<file path="src/rtl/fir_pkg.sv">
// fir_pkg: shared widths, FSM states and output rounding for the FIR tap MAC
package fir_pkg;
    localparam int DATA_W     = 16;
    localparam int COEFF_W    = 16;
    localparam int TAP_W      = 6;
    localparam int TAPS       = 2 ** TAP_W;
    localparam int PROD_W     = DATA_W + COEFF_W;
    localparam int ACC_W      = DATA_W + COEFF_W + TAP_W;
    localparam int COEFF_FRAC = 15;

    typedef enum logic [1:0] {SYNC, IDLE, RUN} state_e;

    localparam logic signed [ACC_W-1:0] RND_HALF = ACC_W'(2 ** (COEFF_FRAC - 1));
    localparam logic signed [ACC_W-1:0] SAT_MAX  = ACC_W'(2 ** (DATA_W - 1) - 1);
    localparam logic signed [ACC_W-1:0] SAT_MIN  = ~SAT_MAX;

    function automatic logic signed [DATA_W-1:0] round_sat(input logic signed [ACC_W-1:0] s);
        logic signed [ACC_W-1:0] r;
        r = (s + RND_HALF) >>> COEFF_FRAC;
        return r > SAT_MAX ? SAT_MAX[DATA_W-1:0] : r < SAT_MIN ? SAT_MIN[DATA_W-1:0] : r[DATA_W-1:0];
    endfunction
endpackage

</file>
<file path="src/rtl/fir_sample_ring.sv">
// fir_sample_ring: 64-deep sample history; writes land one past head, reads look back tap_i
module fir_sample_ring
    import fir_pkg::*;
(
    input  logic                     clk,
    input  logic                     rst,
    input  logic                     we_i,
    input  logic [TAP_W-1:0]         head_i,
    input  logic signed [DATA_W-1:0] wdata_i,
    input  logic [TAP_W-1:0]         tap_i,
    output logic signed [DATA_W-1:0] rdata_o
);
    logic signed [DATA_W-1:0] mem_q [TAPS];
    logic [TAP_W-1:0] waddr, raddr;

    assign waddr   = head_i + TAP_W'(1);
    assign raddr   = head_i - tap_i;
    assign rdata_o = mem_q[raddr];

    always_ff @(posedge clk) begin
        if (rst) mem_q <= '{default: '0};
        else if (we_i) mem_q[waddr] <= wdata_i;
    end
endmodule

</file>
<file path="src/rtl/fir_tap_mac.sv">
// fir_tap_mac: serial 64-tap FIR MAC, one tap per enabled cycle, one output per frame
module fir_tap_mac
    import fir_pkg::*;
(
    input  logic                      clk,
    input  logic                      rst,
    input  logic                      clk_enable,
    input  logic [TAP_W-1:0]          tap_index,
    input  logic signed [DATA_W-1:0]  in_sample,
    input  logic                      in_valid,
    output logic                      in_ready,
    output logic [TAP_W-1:0]          coeff_addr,
    input  logic signed [COEFF_W-1:0] coeff_data,
    output logic signed [DATA_W-1:0]  out_sample,
    output logic                      out_valid
);
    state_e state_q, state_d;
    logic pend_full_q, pend_full_d, out_valid_q;
    logic signed [DATA_W-1:0] pend_q, pend_d, out_q, out_d, ring_x, x;
    logic [TAP_W-1:0] head_q, head_d;
    logic signed [PROD_W-1:0] prod_q, prod_d;
    logic signed [ACC_W-1:0] acc_q, acc_d, sum;
    logic frame_edge, start, flush, mac, load;

    assign frame_edge = clk_enable && tap_index == '0;
    assign start      = frame_edge && pend_full_q;
    assign flush      = frame_edge && state_q == RUN;
    assign mac        = clk_enable && !frame_edge && state_q == RUN;
    assign load       = in_valid && !pend_full_q;
    assign sum        = acc_q + ACC_W'(prod_q);
    assign in_ready   = !pend_full_q;
    assign coeff_addr = tap_index;
    assign out_sample = out_q;
    assign out_valid  = out_valid_q;

    fir_sample_ring u_ring (
        .clk     (clk),
        .rst     (rst),
        .we_i    (start),
        .head_i  (head_q),
        .wdata_i (pend_q),
        .tap_i   (tap_index),
        .rdata_o (ring_x)
    );

    // tap 0 takes the new sample straight from pending; the ring write lands the same edge
    always_comb begin
        x           = start ? pend_q : ring_x;
        state_d     = frame_edge ? (pend_full_q ? RUN : IDLE) : state_q;
        pend_full_d = load || (pend_full_q && !frame_edge);
        pend_d      = load ? in_sample : pend_q;
        head_d      = start ? head_q + TAP_W'(1) : head_q;
        prod_d      = (start || mac) ? PROD_W'(x) * PROD_W'(coeff_data) : prod_q;
        acc_d       = frame_edge ? '0 : mac ? sum : acc_q;
        out_d       = flush ? round_sat(sum) : out_q;
    end

    always_ff @(posedge clk) begin
        if (rst) begin
            state_q     <= SYNC;
            pend_full_q <= 1'b0;
            pend_q      <= '0;
            head_q      <= '0;
            prod_q      <= '0;
            acc_q       <= '0;
            out_q       <= '0;
            out_valid_q <= 1'b0;
        end else begin
            state_q     <= state_d;
            pend_full_q <= pend_full_d;
            pend_q      <= pend_d;
            head_q      <= head_d;
            prod_q      <= prod_d;
            acc_q       <= acc_d;
            out_q       <= out_d;
            out_valid_q <= flush;
        end
    end
endmodule

</file>
<file path="config.mk">
export PLATFORM = asap7
export DESIGN_NAME = fir_tap_mac
export DESIGN_NICKNAME = d
export VERILOG_FILES = /design/src/rtl/fir_pkg.sv /design/src/rtl/fir_sample_ring.sv /design/src/rtl/fir_tap_mac.sv
export SDC_FILE = /design/constraint.sdc
export NUM_CORES = 2
export LEC_CHECK = 0
export ABC_AREA = 1
export BUFFER_PORTS_ARGS = -buffer_cell BUFx2_ASAP7_75t_R
export CAP_MARGIN = 10
export CORE_MARGIN = 1
export CORE_UTILIZATION = 58
export CORNER = BC
export DETAILED_ROUTE_END_ITERATION = 6
export MAX_ROUTING_LAYER = M5
export PLACE_DENSITY = 0.84
export SYNTH_ARGS = -nofsm -noshare
export SYNTH_HDL_FRONTEND = slang
export SYNTH_SLANG_ARGS = --single-unit
</file>
<file path="constraint.sdc">
# times in ps, capacitances in fF
create_clock -name clk -period 1210 [get_ports clk]
set_input_delay 242 -clock clk [delete_from_list [all_inputs] [get_ports clk]]
set_output_delay 242 -clock clk [all_outputs]
set_load 1 [all_outputs]
</file>
# Word-level counts from Yosys, hierarchy flattened
# Cells that the tools add are included.
totals:
  ff_bits: 1136
  inputBits: 42
  out_inout_bits: 24
  word_cells: 109
classes:
  add_sub_neg: 4
  multipliers: 1
  n_lt_le_gt_ge: 5
  eq_ne: 1
  muxes: 10
  bitwise: 2
  reduce_logical: 14
op_table:
  columns: ["operator", "count"]
  rows:
  - ["$bwmux W1024", 1]
  - ["$bmux W16 S6", 1]
  - ["$demux W16 S6", 1]
  - ["$mux W16", 6]
  - ["$add A38 B16 Y38 const B", 1]
  - ["$add A38 B32 Y38", 1]
  - ["$mul A16 B16 Y32", 1]
  - ["$gt A23 B16 Y1 const B", 1]
  - ["$lt A23 B16 Y1 const B", 1]
  - ["$ge A7 B7 Y1 const B", 2]
  - ["$not A6 Y7", 2]
  - ["$logic_and A1 B1 Y1", 8]
  - ["$lt A7 B1 Y1 const B", 1]
  - ["$add A6 B1 Y6 const B", 1]
  - ["$logic_not A6 Y1", 1]
  - ["$sub A6 B6 Y6", 1]
  - ["$eq A2 B2 Y1 const B", 1]
  - ["$logic_not A1 Y1", 2]
  - ["$logic_or A1 B1 Y1", 2]
  - ["$mux W2", 1]
  - ["$reduce_or A2 Y1", 1]

# Logic depth before layout (Yosys ltp)
logic_depth:
  depth_word: 7
  mapped_depth: 51
  mapped_depth_nobuf: 47

# By module
# From an unflattened synthesis, not the netlist that was laid out.
unflattened:
  cells_unflattened: 9010
  hier_area_um2: 1127.617
by_module_without_submodules:
  columns: ["module", "n_inst", "cells_each", "area_each_um2", "seq_area_each_um2"]
  rows:
  - ["fir_sample_ring", 1, 6701, 872.292, 298.598]
  - ["fir_tap_mac", 1, 2309, 255.325, 32.659]

# Worst setup path before layout
# OpenSTA, ideal clock, no wires.
synth_timing:
  kind: "in2reg"
  startpoint: "in tap_index[0]"
  endpoint: "reg prod_q[30]"
  setup_ps: 15.2
  arrival_time_ps: 1174.2
  required_time_ps: 1194.8
  setup_slack_ps: 20.6
  cell_stages: 47
  n_path_buf: 6
  cell_sequence: "NAND2x1 INVx1 FAx1 BUFx2 INVx1 BUFx3 BUFx2 BUFx2 BUFx2 BUFx2 AO21x1 AO21x1 AO21x1 AO21x1 AND3x1 OR3x1 AO21x1 OAI21x1 (+11 left out) INVx1 AO21x1 AO21x1 AO221x1 OA21x2 AND3x1 NOR2x1 INVx1 AO21x1 AO21x1 AO221x1 AO221x1 AO21x1 AO21x1 AO21x1 AOI21x1 AO21x1 OA211x2"
synth_between:
  elab_chain_len: 7
  elab_cells_between_ends: 14
  cone_classes: "1 x add/sub; 1 x mul; 4 x mux; 1 x bitwise; 7 x reduce/logical"
synth_lines:
  columns: ["element", "line_no", "rtl"]
  rows:
  - ["from (decl)", "fir_tap_mac.sv:8", "input logic [TAP_W-1:0] tap_index,"]
  - ["$sub A6 B6 Y6", "fir_sample_ring.sv:17", "assign raddr = head_i - tap_i;"]
  - ["$not A6 Y7 (implied by the code)", "fir_sample_ring.sv:18", "assign rdata_o = mem_q[raddr];"]
  - ["$bmux W16 S6", "fir_sample_ring.sv:18", null]
  - ["$mux W16 (implied by the code) (2 in series)", "fir_sample_ring.sv:18", null]
  - ["$mux W16", "fir_tap_mac.sv:48", "x = start ? pend_q : ring_x;"]
  - ["$mul A16 B16 Y32", "fir_tap_mac.sv:53", "prod_d = (start || mac) ? PROD_W'(x) * PROD_W'(coeff_data) : prod_q;"]
  - ["to (signal assigned)", "fir_tap_mac.sv:73", "prod_q <= prod_d;"]
  - ["to (decl)", "fir_tap_mac.sv:21", "logic signed [PROD_W-1:0] prod_q, prod_d;"]
# Several ways; a longest one is shown, not always the timed one. The select of a mux whose other input is x is not followed.
# A chain may end at the register's enable or synchronous reset.

# Worst setup path in the final report
# Same ends and word-level chain as after synthesis.

==> impl_results.md <==
* Post-CTS Setup Bufs at 0
* Min Tclk post-route at around 1200 ps
* Sequential share of power at 0.251
* Core area at roughly 0.0017 mm2
* # H-tree levels at 2
* Status: finished, violations left
* Yosys reg bits at about 1.1k
* Static leakage at between 600 and 700 nW
* Worst VDD drop at roughly 11 mV
* Hold-fix buffers at CTS at 0
* CTS Buf Count at 56
* Number of global-route vias before repair at 62.9k
* Yosys warns at 1
* Final setup vio count at 0
* Synth Cell Area at ~1000 um2
* Overall fraction of global-route tracks in use at 0.182
* Worst Path Required at between 1000 and 1500 ps
* Syn Nets at 8,402
* Cells after Synth at between 8k and 9k
* Port bufs at 65
* CTS Buffer Depth at 3
* Overall power at between 5 and 6 mW
* Max Slew Vio Count at around 110
* Die X at 43.5 um
* GRT overflow at 0
* Starting Density at 0.583
* M3 Wirelength at ~12 mm
* Pin count of the biggest net entering global routing at ~190
* P_int at around 3.5 mW
* Ant. Diodes at 0
* Fin nets at 7,953
* Hold Path Class: flip-flop to flip-flop
* Fin area at around 0.001 mm2
* CP arrival at between 1000 and 1500 ps
* Post-CTS sizing at 0
* Mean post-synth cell area at approximately 0.12 um2
* Clock latency on the worst-skew pair at between 90 and 100 ps
* Ratio of cells with drive above 1 in the final layout at 0.258
* Clk network pwr share at 0.195
* DP Cell Count at approximately 8k
* Wire length of the first global-routing pass at about 35 mm
* WL M2 at between 7 and 8 mm
* Fin Clk Skew at about 14 ps
* Setup tns final at 0 ps
* Drt wl/cell at between 2 and 3 um
* Sequential area share after synthesis at 0.331
* Fin. Hold Viols at 0
* P per Cell Area at approximately 5600 mW/mm2
* Die Y-Extent at about 44 um
* Pre-antenna DRT Iters at 5
* Rows at between 150 and 200
* Finished Layout Cells at around 8k
* RSZ-0062 raised after global routing: no
* Crit Path Class: input port to flip-flop
* Final wirelength at between 20 and 25 mm
* DP Wirelength at 14.7 mm
* WHS at ~44 ps
* Reg2reg path depth at 45
* Placed inst area at around 980 um2
* Achievable Freq at between 800 and 900 MHz
* Combinational share of power at 0.554
* Vias at 71.3k
* Cell mode on critical path: AO21x1
* CTS tree: built
* Tcrit/Tclk final at 0.968
* Num ports at 66
* Crit start category: input port
* Number of library cell types mapped by synthesis at 43
* Hold Path Depth at 1
* DR WL M4 at 3.03 mm
* Clock sink total at around 1.1k
* Worst-Margin Slew at roughly 370 ps
* Clk slew on worst S/H paths at around 14 ps
* DIE AREA at between 0.0015 and 0.002 mm2
* CTS root buf: BUFx8
* Worst-path fanout max at 91
* Via density at 8.80
* Area Growth Syn to Fin at 0.512%
* Slew HR at -0.171
* GP Congestion at 0.659
* Iteration-0 DRC Markers at 2,249
* Slowest CP cell: AND2x2
* Maxcap violations at 0
* Antenna Nets Post-Route at 0
* Sw Ratio at 0.385
* CP peak stage delay at approximately 56 ps
* DRC Markers at 0
* Critical Path End Type: flip-flop
* Failing checks: slew limit
* Switch Pwr at 2.18 mW
==> cell families after synthesis <==
logic type	synth area share
AOI/OAI and AO/OA	0.310
xor gates and xnor gates	0.0355
adders and majority gates	0.0495
buffers and inverters	0.0889
DFF	0.331
and+or+nand+nor	0.185
==> power by group through the flow <==
stage                     Combinational (mW)  Clock (mW)  Sequential [mW]
final                                   3.13        1.10             1.42
after global routing                    3.26        1.14             1.41
after CTS                               3.14        1.10             1.42
after detailed placement                3.14           0             1.47
after global placement                  3.11           0             1.47
after floorplan                         2.86           0             1.47
==> registers in the layout, summed over array words and instances (netlist names) <==
signal,cells
pend_q,16
out_valid,1
out_sample,16
prod_q,32
pend_full_q,1
state_q,2
acc_q,38
head_q,6
u_ring.mem_q,1024
==> layout by cell type, fill, tap and decap left out, types with 3 or more instances in the layout <==
master    instances
XNOR2x2          52
AO32x1            7
INVx5             4
BUFx24            7
OA211x2        1063
BUFx8             5
AO21x1         1216
FAx1            239
XOR2x2          168
BUFx3           119
NAND2x2           5
OA21x2           44
NOR2x2            3
INVx1           708
BUFx12           12
DFFHQNx1       1136
BUFx4f            6
NAND2x1        1446
BUFx2            65
AOI21x1         349
OR3x1             6
INVx3            13
BUFx16f          51
AO22x1            4
INVx2             4
NOR2x1          273
AND2x2          284
AND3x1           55
AO221x1          10
NOR3x1            5
OAI21x1         256
AOI211x1          3
BUFx6f           60
INVx6             3
AOI22x1           3
NAND3x1           7
MAJx2             5
OR2x2             6
==> per-layer routing <==
metal	GRT usage	share of wire	vias up
M1	-	-	25700
M2	0.335	0.33	39700
M3	0.305	0.52	5633
M4	0.0230	0.13	306
M5	0.0142	0.015	0
M6	-	0	0
M7	-	0	-
==> path summary, 6_finish.rpt <==
check / slack, ps / startpoint / endpoint
hold reg to reg: 44 / acc_q[7] / acc_q[7]
hold / removal: 44 / acc_q[7] / acc_q[7]
setup reg to reg: 162 / head_q[0] / prod_q[30]
setup / recovery: 39 / tap_index[0] / prod_q[30]
==> cells in the mapped netlist <==
master / instances / area share
AND3x2: 1 / 0.00010
AND3x1: 55 / 0.0048
XOR2x1: 1 / 0.00018
BUFx6f: 20 / 0.0029
BUFx4: 1 / 0.00010
AND5x1: 1 / 0.00012
NAND3x2: 1 / 0.00029
AO32x1: 7 / 0.00082
AOI21x1: 349 / 0.041
AO21x1: 1216 / 0.11
BUFx5: 1 / 0.00012
NOR2x2: 3 / 0.00044
AOI211x1: 3 / 0.00053
OR2x2: 6 / 0.00053
OAI21x1: 256 / 0.030
NOR3x1: 5 / 0.00080
NAND2x1: 1446 / 0.13
OR4x1: 1 / 0.00010
AND4x1: 1 / 0.00010
OR3x1: 6 / 0.00053
INVx1: 710 / 0.031
OAI22x1: 1 / 0.00015
AO22x1: 4 / 0.00053
NAND2x2: 5 / 0.00073
BUFx3: 30 / 0.0026
AO221x1: 10 / 0.0015
DFFHQNx1: 1136 / 0.33
BUFx12f: 1 / 0.00026
MAJx2: 5 / 0.00066
OA21x2: 44 / 0.0045
BUFx2: 688 / 0.050
OA211x2: 1063 / 0.12
NOR2x1: 273 / 0.024
NAND3x1: 7 / 0.0011
AO21x2: 1 / 0.00010
INVx2: 4 / 0.00023
XNOR2x2: 52 / 0.0083
AND2x2: 284 / 0.025
AOI22x1: 3 / 0.00044
AOI221x1: 1 / 0.00020
XOR2x2: 168 / 0.027
BUFx4f: 12 / 0.0014
FAx1: 239 / 0.049
==> worst max-delay path, delay by kind of cell <==
kind / cells / cell delay (ps)
xor gates and xnor gates: 3 / 95
and+or+nand+nor: 9 / 179
buffers and inverters: 10 / 151
adders and majority gates: 4 / 133
AOI/OAI and AO/OA: 21 / 341
==> through the flow <==
| stage | worst slack (ps) | util |
|---|---|---|
| finish | 38.7 | 0.586 |
| global route | 43.5 | 0.586 |
| CTS | 87.5 | 0.586 |
| detailed placement | -6.37 | 0.571 |
| global placement | -0.465 | 0.571 |
| floorplan | 20.6 | - |
==> layout make-up <==
cell class | instances | area (um2)
fill | 8044 | 709
clock buffer | 80 | 23.4
inverter | 714 | 31.3
timing repair buffer | 246 | 24.6
sequential | 1136 | 331
clock inverter | 23 | 3.51
tap | 383 | 11.2
multi-input combinational | 5518 | 579
No activity file was read; power rests on OpenSTA's default activity.
